<file path="src/rtl/sequence_display_pkg.sv">
// Shared types and defaults for the PlaySeq sequence display stage.
package sequence_display_pkg;

    typedef enum logic [2:0] {
        IDLE,
        FETCH,
        LOAD,
        SHOW,
        GAP,
        DONE
    } state_t;

    localparam int DEFAULT_ADDR_W = 4;
    localparam int DEFAULT_DATA_W = 4;

    // Counter must reach max(on,off)-1; never narrower than one bit.
    function automatic int tick_width(input int on_ticks, input int off_ticks);
        int longest;
        longest = (on_ticks > off_ticks) ? on_ticks : off_ticks;
        return (longest <= 2) ? 1 : $clog2(longest);
    endfunction

endpackage

</file>
<file path="src/rtl/sequence_display_tick_counter.sv">
// Free-running tick counter with synchronous clear and a runtime terminal-count compare.
module tick_counter #(
    parameter int WIDTH = 1
) (
    input  logic             clock,
    input  logic             reset_n,
    input  logic             clear,
    input  logic             enable,
    input  logic [WIDTH-1:0] terminal,
    output logic             at_terminal
);

    logic [WIDTH-1:0] count;

    always_ff @(posedge clock or negedge reset_n) begin
        if (!reset_n) begin
            count <= '0;
        end else if (clear) begin
            count <= '0;
        end else if (enable) begin
            count <= count + WIDTH'(1);
        end
    end

    assign at_terminal = (count == terminal);

endmodule

</file>
<file path="src/rtl/sequence_display.sv">
// Walks the sequence ROM from 0 to a sampled limit and shows each value on the LEDs.
// Optional blank gap between values is enabled with `define SEQUENCE_DISPLAY_GAP_EN.
module sequence_display
    import sequence_display_pkg::*;
#(
    parameter int ON_TICKS  = 4,
    parameter int OFF_TICKS = 2,
    parameter int ADDR_W    = DEFAULT_ADDR_W,
    parameter int DATA_W    = DEFAULT_DATA_W
) (
    input  logic              clock,
    input  logic              reset_n,
    input  logic              start,
    input  logic [ADDR_W-1:0] limit,
    input  logic [DATA_W-1:0] rom_data,
    output logic [ADDR_W-1:0] rom_addr,
    output logic [DATA_W-1:0] leds,
    output logic              busy,
    output logic              done
);

    localparam int CNT_W = tick_width(ON_TICKS, OFF_TICKS);
    localparam logic [CNT_W-1:0] ON_LAST = CNT_W'(ON_TICKS - 1);
`ifdef SEQUENCE_DISPLAY_GAP_EN
    localparam logic [CNT_W-1:0] OFF_LAST = CNT_W'(OFF_TICKS - 1);
`endif

    state_t            state;
    state_t            next_state;
    logic [ADDR_W-1:0] limit_q;
    logic [ADDR_W-1:0] next_limit;
    logic [ADDR_W-1:0] next_addr;
    logic [DATA_W-1:0] next_leds;
    logic              cnt_clear;
    logic              cnt_en;
    logic [CNT_W-1:0]  terminal;
    logic              at_terminal;

    tick_counter #(
        .WIDTH(CNT_W)
    ) u_tick_counter (
        .clock      (clock),
        .reset_n    (reset_n),
        .clear      (cnt_clear),
        .enable     (cnt_en),
        .terminal   (terminal),
        .at_terminal(at_terminal)
    );

    always_ff @(posedge clock or negedge reset_n) begin
        if (!reset_n) begin
            state    <= IDLE;
            rom_addr <= '0;
            leds     <= '0;
            limit_q  <= '0;
        end else begin
            state    <= next_state;
            rom_addr <= next_addr;
            leds     <= next_leds;
            limit_q  <= next_limit;
        end
    end

    always_comb begin
        next_state = state;
        next_addr  = rom_addr;
        next_leds  = leds;
        next_limit = limit_q;
        cnt_clear  = 1'b0;
        cnt_en     = 1'b0;
        terminal   = ON_LAST;

        case (state)
            IDLE: begin
                if (start) begin
                    next_limit = limit;
                    next_addr  = '0;
                    next_state = FETCH;
                end
            end
            FETCH: begin
                next_state = LOAD;
            end
            LOAD: begin
                next_leds  = rom_data;
                cnt_clear  = 1'b1;
                next_state = SHOW;
            end
            SHOW: begin
                cnt_en = 1'b1;
                if (at_terminal) begin
                    cnt_clear = 1'b1;
`ifdef SEQUENCE_DISPLAY_GAP_EN
                    next_leds  = '0;
                    next_state = GAP;
`else
                    // Without a gap the value stays lit until the next one loads.
                    if (rom_addr == limit_q) begin
                        next_leds  = '0;
                        next_state = DONE;
                    end else begin
                        next_addr  = rom_addr + ADDR_W'(1);
                        next_state = FETCH;
                    end
`endif
                end
            end
`ifdef SEQUENCE_DISPLAY_GAP_EN
            GAP: begin
                terminal = OFF_LAST;
                cnt_en   = 1'b1;
                if (at_terminal) begin
                    cnt_clear = 1'b1;
                    if (rom_addr == limit_q) begin
                        next_state = DONE;
                    end else begin
                        next_addr  = rom_addr + ADDR_W'(1);
                        next_state = FETCH;
                    end
                end
            end
`endif
            DONE: begin
                next_leds  = '0;
                next_state = IDLE;
            end
            default: begin
                next_state = IDLE;
            end
        endcase
    end

    assign busy = (state != IDLE);
    assign done = (state == DONE);

endmodule

</file>
<file path="config.mk">
export PLATFORM = asap7
export DESIGN_NAME = sequence_display
export DESIGN_NICKNAME = d
export VERILOG_FILES = /design/src/rtl/sequence_display_pkg.sv /design/src/rtl/sequence_display_tick_counter.sv /design/src/rtl/sequence_display.sv
export SDC_FILE = /design/constraint.sdc
export NUM_CORES = 1
export LEC_CHECK = 0
export ABC_AREA = 1
export CORE_MARGIN = 1
export CORE_UTILIZATION = 48
export CORNER = TC
export DETAILED_ROUTE_END_ITERATION = 10
export DONT_BUFFER_PORTS = 1
export PLACE_DENSITY_LB_ADDON = 0.12
export SLEW_MARGIN = 15
export SYNTH_ARGS = -nofsm -noshare
export SYNTH_HDL_FRONTEND = slang
export SYNTH_SLANG_ARGS = --single-unit
</file>
<file path="constraint.sdc">
# times in ps, capacitances in fF
create_clock -name clock -period 245 [get_ports clock]
set_clock_uncertainty 20 [all_clocks]
set_input_delay 36.75 -clock clock [delete_from_list [all_inputs] [get_ports clock]]
set_output_delay 36.75 -clock clock [all_outputs]
set_load 1 [all_outputs]
</file>
==> impl_summary.md, run 1 <==
Floorplanning
In this run the horizontal extent of the chip is a little under 8 µm. The area inside the core boundary is 30.6 µm². The floorplan row count is 20. Measured along the y axis, the die boundary spans slightly below 8 µm. The count of pins on the block boundary is 21. The initial core utilization is between 50 and 60%. The die covers 59.8 µm².

Place
The number of placed instances, taps included, is 189. The HPWL after detailed placement is between 200 and 250 µm. Routability-driven placement finished with a final weighted congestion of ~0.48.

Port buffering added 0 buffers. The post-detailed-placement cell area is 19.4 µm².

Timing
The number of pins with negative max-slew slack in the final report came to 0. The smallest clock period supported by the final layout is computed as 259 ps. The total count of hold-check failures in the final report is 0. The worst slew margin relative to its limit is around 77%. Setup violations remaining at the end of the flow were counted as 10. The ratio of final minimum period to clock period is 106%. Setup repair after global routing could not meet its margin everywhere. The peak clock frequency supported by timing is 3.86 GHz.

The transition time at the pin with the least slew margin is 75.0 ps. The aggregate negative setup slack is -118 ps. Across all setup checks in the final design, the least slack found is -14.1 ps.

Status
The run finished, with violations left. The checks that failed: setup timing.

Critical path
The maximum fanout count along the critical path is 4. At the worst endpoint, the arrival time is 202 ps. The largest single stage delay on the critical path is 76 ps. The startpoint type of the worst setup path is a flop.

On the critical path, the stage with the largest delay is an instance of DFFASRHQNx1. The critical path goes through AND3x1, BUFx3, INVx2, BUFx3. STA classifies the critical path endpoint as an output port.

The worst setup path category is flop to output port. The most common cell type on the critical path is BUFx3. STA puts the critical path data required time at roughly 190 ps.

Synth
Counting flops and latches in the post-synthesis netlist gives 17. In this run the mean area of a mapped cell was 0.139 µm². After synthesis, the largest area contributor takes up 40.9% of total cell area. Yosys attributes the largest share of cell area to DFFASRHQNx1 41%, NAND2x1 12%, OAI21x1 7.4%. For this run, the number of Yosys warnings is 1. DFFASRHQNx1 takes more of the synthesized area than any other cell. After synthesis, the netlist uses 24 different library cells.

Sequential elements use 40.9% of the synthesized area. In the synthesized netlist, the number of instances is 113. The post-synth design cell area is about 16 µm².

Routing
The highest metal layer with signal wires is M5. The number of optimization iterations in the first detailed-route pass is 3. The routed wire length on M4 is 19 µm. Dividing the detail-routed wire length by the instance count gives 1.32 µm. Summed over all layers, the routed wires come to 290 µm.

The via count of the routed design is 1161. In this run, the number of DRC markers left after iteration 0 of detailed routing was 1. In the routed layout, each cell is associated on average with a via count of 5.28. Detailed routing placed a total of 152 µm of wire on M3. The M2 wire length is 99 µm.

The count of nets left with antenna violations after detail routing is 0. After detailed routing, the number of remaining DRC violations is 0.

GRT
Summed over all layers, the global routing overflow is 0. The pin count of the biggest net entering global routing is 18. The overall track demand over capacity in global routing is 6.46%. The via count of the first global-routing pass is between 1k and 1.5k. The first global-routing pass estimated 491 µm of wire.

Clock tree
The clock tree buffer depth is 2. The clock-pin slew of the registers on the worst-case setup and hold paths is between 20 and 30 ps. The root buffer cell chosen for the clock tree is BUFx2. The total number of clock tree sinks is 17. The TritonCTS clock tree is built. Counting the buffers created by CTS gives 3. For the worst-skew pair, the clock arrives at the later sink with an insertion delay of around 45 ps.

CTS built an H-tree with a depth of 1.

Power
Of the total power, the clock network draws under 10%. Sequential cells burn 25.6% of the power. The share of total power consumed by net switching is 43.0%. For this design the static power due to leakage is roughly 17 nW. IR analysis of the VDD net gives a maximum drop of 0.0136 V. Of the total power, combinational logic draws 67.3%. The net load switching power is 0.000256 W.

Internal power comes to 0.000340 W. The power density over the cells is 26600 mW/mm².

Finish
The number of antenna diodes in the final layout is 0. The layout has 169 filler cells. With fillers left out, the area of the finished cells amounts to 22.4 µm². The share of layout cells above drive strength 1 is 43.3%.

The layout-stage area growth over the synthesis result is 42.2%. The finished layout holds 220 standard cells, fillers aside. The final layout net count is between 150 and 200.

Flow run
The number of max-cap violations is 0.

Worst hold path
The worst hold path belongs to the class input pin to flop.
==> registers in the layout, summed over array words and instances, names as in the netlist <==
register and flops:
u_tick_counter.count 2, limit_q 4, leds 4, rom_addr 4, state 3
==> final cells by class <==
class	count	area, µm²	area share, %
tie	17	0.744	3.32
tap	40	1.17	5.20
clock buffer	4	0.292	1.30
inverter	18	1.01	4.49
multi-input combinational	77	8.68	38.7
timing repair buffer	47	4.08	18.2
sequential	17	6.44	28.8
==> per-layer routing <==
metal / vias to the layer above / GRT usage (%)
M6: 0 / 0
M1: 481 / -
M3: 46 / 13.4
M7: - / 0
M2: 616 / 13.2
M4: 18 / 1.61
M5: 0 / 3.36
==> cell usage after synthesis <==
master       instances
AND3x1               8
AOI22x1              1
NOR2x2               1
OR3x1                2
AOI21x1              2
NAND3x1              5
AO221x1              1
AO32x1               1
NAND2x2              1
XNOR2x2              4
NAND2x1             22
OR2x2                1
AO21x1               3
OA21x2               4
XOR2x2               4
TIEHIx1              1
AND2x2               1
INVx1               16
INVx3                1
AND5x1               1
DFFASRHQNx1         17
OAI21x1             10
INVx6                1
NOR2x1               5
==> power groups by stage <==
stage                     Combinational [W]  Clock (W)  Sequential, W
after floorplan                    0.000261          0       0.000159
after global placement             0.000341          0       0.000158
after detailed placement           0.000344          0       0.000158
after CTS                          0.000380  0.0000427       0.000155
after global routing               0.000418  0.0000456       0.000155
final                              0.000401  0.0000422       0.000153
==> final timing paths <==
path,from,end,slack [ps],cells past startpoint
max in group asynchronous,reset_n,limit_q[0],176,3
worst max-delay path,state[2],busy,-14,4
worst max register to register,state[1],rom_addr[0],-12,8
worst min register to register,leds[2],leds[2],36,1
min in group asynchronous,reset_n,state[0],8,3
worst min-delay path,limit[3],limit_q[3],7,3
==> cells in the final DEF (no fill, tap or decap), drive strengths merged, types with 5 or more instances in the layout <==
cell and n:
TIEHI 17, NAND3 5, AND3 8, NOR2 6, BUF 51, INV 18
DFFASRHQN 17, NAND2 23, OAI21 10
==> kinds of logic (layout without fill, tap and decap cells) <==
group,count (synthesis),after routing,share of synthesized area [%]
DFF,17,17,40.9
and+or+nand+nor,47,47,29.3
other,1,17,0.278
xor gates and xnor gates,8,8,8.14
buffers and inverters,18,69,5.64
AOI/OAI and AO/OA,22,22,15.7
==> repair_timing <==
action	in CTS	in global routing
endpoints found under the hold margin	27	0
hold buffers	16	0
setup endpoints to repair	13	17
pin swaps	9	7
setup buffers	7	4
gates resized for setup	9	7
==> stage by stage <==
step / utilization, % / total power [W] / hold WS, ps / worst slack, ps
CTS: 71.2 / 0.000577 / 6.26 / -15.4
global placement: 63.5 / 0.000499 / -4.13 / -9.71
detailed placement: 63.5 / 0.000502 / -4.14 / -13.5
floorplan: - / 0.000419 / -4.41 / -24.5
finish: 73.2 / 0.000596 / 6.67 / -14.1
global route: 73.2 / 0.000619 / 4.68 / -19.8
==> critical path: cells and delay by family, from the launching register on <==
kind,cells,cell delay [ps]
flip-flops,1,76
buffers and inverters,3,47
AND/OR/NAND/NOR,1,34
Power figures use the tool's default switching activity.
==> run 2, diff against run 1 <==
- CORE_MARGIN: 1 -> 1.2
- CORE_UTILIZATION: 48 -> 55
==> impl_summary.md, run 2 (synthesis results as in run 1) <==
Power
The maximum resistive drop on vdd is 0.0155 V. The share of power burned in combinational logic is 68.2%. The cell-internal power is between 0.0003 and 0.0004 W. The leakage power is 17.4 nW. The power density over the cells is 26900 mW/mm². The share of total power consumed by net switching is a little over two fifths.

The relative contribution of sequential cells to total power is 24.8%. The share of total power dissipated in the clock network is 7.0%. The analysis attributes to net switching a power of approximately 0.00026 W.

Critical path
The maximum cell stage delay along the critical path is 76 ps. Together, buffers and inverters on the worst path number 3. Setup slack on the worst reg-to-reg path comes out at -18 ps. In this design, the largest share of critical-path delay is due to flip-flops.

The setup path with the least slack is of type flop to output port. The library cell contributing the largest single delay on the critical path is DFFASRHQNx1. The startpoint type of the worst setup path is a flop. In this design, the critical path's most frequently occurring cell is BUFx3.

The endpoint of the worst-slack reg-to-reg timing path is rom_addr[1]. The category of the worst setup path capture point is an output port. Data on the critical path is required at its endpoint by 188 ps. The startpoint identified for the worst register-to-register timing path is state[2].

The cell count of the worst reg-to-reg path is 8. The signal on the critical path passes through AND3x1, BUFx3, INVx2, BUFx3. In this run the worst path has a maximum fanout of 4.

The arrival time reported for the critical path endpoint is about 210 ps.

Timing
The total count of hold-check failures in the final report was 0. After layout, the worst path uses 108% of the clock period. The worst pin sits at a relative slew slack of 76.5%. The worst hold slack after final layout is between 6 and 7 ps. At the pin with the least slew margin, the transition time is 75.3 ps.

The post-layout worst setup margin is -19.0 ps. The smallest clock period supported by the final layout is computed as 264 ps. Setup repair after global routing could not meet its margin everywhere. Static timing analysis puts the maximum clock frequency at 3.79 GHz. The count of final setup violators is 14.

The number of pins with negative max-slew slack in the final report was 0.

Finish
The largest registers in the layout are leds (4), limit_q (4), rom_addr (4). Leaving out fill and tap cells, the most frequent cells in the layout are 34 x BUFx3, 21 x BUFx2, 19 x NAND2x1. The fraction of the core area covered by cells at the end of the flow is 83.5%.

The final layout net count is 198. The share of layout cells above drive strength 1 is around 44%. 0 antenna diodes ended up in the layout. The library cell used most frequently in the layout, excluding fill and tap cells, is BUFx3. From synthesis to final layout, the design area changed by 43.8%.

Floorplanning
The die covers around 60 µm². Pin placement for this block handled 21 I/O pins. The core region is 27.1 µm². The vertical die dimension is about 7.8 µm. The floorplan row count is 19. The initial core utilization is 58.1%. The die width is 7.75 µm.

Routing
Before antenna repair, the detailed router went through 2 iterations. Summing over every cut layer, the via total after detailed routing is 1224. The number of vias per cell is around 5.5. In this run the remaining antenna-violating nets after routing total 0. The detail-routed net length per standard cell is 1.46 µm. After detailed routing, the number of remaining DRC violations is 0.

The final layout contains routed wiring with a total length of 328 µm. For this block, the initial DRC count from the detailed router was 23.

GRT
The wire length of the first global-routing pass is 518 µm. Global routing used under 10% of the available tracks. The pin count of the biggest net entering global routing is 18. The via count of the first global-routing pass is approximately 1.2k. The total grt overflow is 0.

Place
Detailed placement finished with a half-perimeter wire length of 223 µm. The routability congestion estimate is 0.485. Port buffering added 0 buffers.

Flow run
The number of max-cap violations is 0.

Clock tree
The total number of clock tree sinks is 17. The TritonCTS buffer count is 3. Clock tree synthesis selected as its root buffer the cell BUFx2.

The insertion delay of the later-clocked pin in the worst-skew pair is approximately 45 ps. The TritonCTS clock tree is built. The clock passes through at most 2 buffers. The CTS H-tree depth is 1. Clock-pin slew was measured on the worst setup and hold paths at 30 ps.

Worst hold path
The startpoint of the worst hold path is start. The end point of the most critical hold path is limit_q[1]. The path class of the tightest hold or removal check is input pin to flop. Counting instances, the worst hold path has a depth of 3.

Status
The checks that failed: setup timing. The run finished, with violations left.
[run 2: cell types whose count changed in the layout (fill, tap and decap cells not counted), sizes merged]
cell / delta
BUF: +6
[run 2: layout make-up]
class / count / area (µm²)
tap: 38 / 1.11
inverter: 18 / 0.962
multi-input combinational: 77 / 8.62
fill: 137 / 4.48
sequential: 17 / 6.44
timing repair buffer: 53 / 4.51
clock buffer: 4 / 0.292
tie: 17 / 0.744
[run 2: how the worst max path moves through the flow]
stage / end / cells past startpoint / startpoint
after global routing: rom_addr[0] / 8 / state[2]
final: busy / 4 / state[2]
after floorplan: rom_addr[0] / 8 / state[2]
after global placement: leds[0] / 6 / state[0]
after CTS: rom_addr[0] / 8 / state[1]
after detailed placement: leds[2] / 7 / state[2]
[run 2: stage by stage]
stage,TNS [ps],setup slack (ps),std cells,power (W),instance area (µm²)
2_1_floorplan,-183,-24.5,129,0.000419,16.5
3_3_place_gp,-51.9,-8.49,193,0.000523,20.0
3_5_place_dp,-80.6,-14.5,193,0.000527,20.0
4_1_cts,-177,-15.0,218,0.000589,22.0
5_1_grt,-272,-27.5,224,0.000635,22.7
6_report,-154,-19.0,224,0.000610,22.7
[run 2: power groups by stage]
stage / Combinational, W / Clock [W] / Sequential, W
2_1_floorplan: 0.000261 / 0 / 0.000159
3_3_place_gp: 0.000368 / 0 / 0.000155
5_1_grt: 0.000436 / 0.0000453 / 0.000154
4_1_cts: 0.000395 / 0.0000426 / 0.000152
3_5_place_dp: 0.000371 / 0 / 0.000156
6_report: 0.000417 / 0.0000425 / 0.000151
[run 2: what timing repair did]
action	CTS	global route
hold buffers	16	1
resized for setup	6	3
setup buffers	5	5
hold endpoints to repair	26	4
pin swaps	4	9
gates cloned	0	0
endpoints found under the setup margin	11	17
[run 2: per-layer routing]
metal	vias to the layer above	track usage [%]	routed length (µm)
M7	-	0	0
M6	0	0	0
M5	0	2.49	13
M4	16	2.01	21
M3	61	15.3	186
M2	654	12.9	106
M1	493	-	-
[run 2: worst reg2reg max path, stage delays in order (launching register included)]
cell and delay, ps:
DFFASRHQNx1 78, INVx3 17, NOR2x2 20, NAND2x2 21, INVx6 12, BUFx3 19
AOI21x1 26, OAI21x1 18, NAND2x1 16
==> run 3, diff against run 2 <==
- CTS_CLUSTER_SIZE: not set -> 40
- MAX_ROUTING_LAYER: not set -> M5
==> impl_summary.md, run 3 (synthesis results as in run 1) <==
Timing
The aggregate negative setup slack is -142 ps. Timing would allow up to about 3.8 GHz. Headroom to the max-slew limit came out at 76.8%. The post-layout worst setup margin is -17.7 ps. Setup violations remaining at the end of the flow were counted as 10. The number of pins with negative max-slew slack in the final report is 0. The transition time at the pin with the least slew margin is 74.1 ps.

Setup repair after global routing could not meet its margin everywhere. On the final layout, the worst hold slack is 5.77 ps. The total count of hold-check failures in the final report came to 0.

The smallest clock period supported by the final layout is computed as between 200 and 300 ps. The ratio of final minimum period to clock period is 107%.

Place
Input and output buffers added on the ports amount to 0. The setup slack after placement is -15.6 ps. The HPWL after detailed placement is 224 µm. Routability-driven placement finished with a final weighted congestion of 0.529.

Clock tree
The CTS H-tree depth is 1. Clock tree synthesis found a total of 17 sinks. The clock tree buffer depth is 2.

The clock-pin slew of the registers on the worst-case setup and hold paths is 32 ps. The tree is rooted in a BUFx2. TritonCTS built the clock tree. The TritonCTS buffer count is 3. For the worst-skew pair, the clock arrives at the later sink with an insertion delay of 45 ps.

Finish
The leading cell type in the layout, fill and taps excluded is BUFx3. The final layout net count is a little under 200. At the end of the flow the core is filled with cells to 84.2%. The storage element area is 6.44 µm².

In the layout the commonest cells are 32 x BUFx3, 20 x BUFx2, 19 x NAND2x1. The largest registers in the layout are leds (4), limit_q (4), rom_addr (4). The repair_antennas step left the layout with diodes totalling 0. The number of fillers in the final layout is between 100 and 150. The share of layout cells above drive strength 1 is 44.1%. Relative to the synthesized area, the layout overhead comes to 45.1%. The multi-input combinational cell area is 8.62 µm².

Floorplanning
The vertical die dimension is 7.75 µm. The full die area is ~60 µm². For this design the top-level I/O count stands at 21. The area inside the core boundary is 27.1 µm². The initial core utilization is about three fifths.

In this run the horizontal extent of the chip is 7.75 µm. The floorplan row count is 19.

GRT
The via count of the first global-routing pass came to 1205. After global routing the overflow that remains totals 0. Entering global routing, the biggest net connects 18 pins. In the global route stage, overall resource usage came out at 8.62%. The wire length of the first global-routing pass is 505 µm.

Critical path
The startpoint identified for the worst register-to-register timing path is state[1]. The endpoint of the worst-slack reg-to-reg timing path is rom_addr[2]. The critical path contains buffers and inverters numbering 2 combined. The startpoint type of the worst setup path is a flop. In this design, the stage delay of the slowest critical-path cell is approximately 72 ps.

The family with the most delay on the worst path is flip-flops. Of all nets on the critical path, the largest fanout is 5. Counting cells, the worst reg-to-reg path comes to 8. Counting stages on the worst path, the most repeated cell is NAND2x1. The worst path required time is 255 ps. The worst setup path category is flop to flop. The slowest stage of the critical path belongs to the cell DFFASRHQNx1.

The category of the worst setup path capture point is a flop. STA puts the critical path data arrival time at 272 ps. The signal on the critical path passes through BUFx3, NOR2x2, NAND2x2, INVx6, OAI21x1, AOI21x1, NAND2x1, NAND2x1.

The worst register-to-register path has a setup slack of -18 ps.

Routing
After detailed routing, the average wire length per cell comes to roughly 1.4 µm. Wires add up to 309 µm. The DRC violation count after routing is 0. The via count of the routed design is 1226. The number of optimization iterations in the first detailed-route pass is 2. The number of vias per cell is 5.47. For this block, the initial DRC count from the detailed router was 19. The detail route stage leaves a number of antenna-violating nets equal to 0.

Worst hold path
The classification of the worst-slack hold path is input pin to async pin.

Status
The final reports fail on setup timing. The flow ran to the end, but the final reports show violations.

Power
Power spread over the standard cell area amounts to 26900 mW/mm². The analysis attributes to cell leakage a power of 18.0 nW. VDD sags by at most 0.0133 V.

Flow run
The number of max-cap violations is 0.
-- run 3: changes by cell type in the layout (fill, tap and decap cells not counted) --
cell	change
BUFx2	-1
BUFx3	-2
BUFx6f	+3
-- run 3: worst max-delay path by stage --
stage | startpoint | to | slack (ps) | cells after the start
2_1_floorplan | state[2] | rom_addr[0] | -25 | 8
3_3_place_gp | state[0] | leds[0] | -9 | 6
3_5_place_dp | state[2] | leds[2] | -16 | 7
4_1_cts | state[2] | busy | -16 | 4
5_1_grt | state[1] | rom_addr[2] | -28 | 8
6_report | state[1] | rom_addr[2] | -18 | 8
-- run 3: area by class of cell --
class | instances | share of cell area, %
well taps | 38 | 4.85
inverters | 18 | 4.21
tie cells | 17 | 3.25
repair buffers | 53 | 20.5
clock buffers | 4 | 1.28
flip-flops and latches | 17 | 28.2
multi-input cells | 77 | 37.7
-- run 3: worst register-to-register path, stage delays in order, from the launching register on --
cell         delay [ps]
DFFASRHQNx1          72
BUFx3                28
NOR2x2               18
NAND2x2              17
INVx6                13
OAI21x1              20
AOI21x1              32
NAND2x1              16
NAND2x1              13
-- run 3: metrics by stage --
step | instance area, µm² | std cells | power (W)
after floorplan | 16.5 | 129 | 0.000419
after global placement | 20.0 | 193 | 0.000523
after detailed placement | 20.0 | 193 | 0.000527
after CTS | 22.2 | 219 | 0.000594
after global routing | 22.9 | 224 | 0.000638
final | 22.9 | 224 | 0.000614
-- run 3: routing by layer --
metal,global-route usage [%],wire [µm]
M2,12.1,101
M3,14.4,164
M4,2.50,26
M5,3.28,16
M6,-,0
M7,-,0
-- run 3: report_power, final --
group          internal (W)  switching (W)  leakage, nW  total [W]
sequential         0.000121      0.0000306         2.88   0.000152
clock             0.0000167      0.0000266        0.273  0.0000433
combinational      0.000216       0.000203         14.9   0.000419
total              0.000354       0.000260         18.0   0.000614
-- run 3: timing repair --
| item | in CTS | in global routing |
|---|---|---|
| cloned | 0 | 0 |
| endpoints found under the setup margin | 11 | 17 |
| resized for setup | 8 | 5 |
| hold buffers | 16 | 0 |
| setup buffers | 6 | 5 |
| pin swaps | 2 | 4 |
| hold endpoints to repair | 27 | 0 |
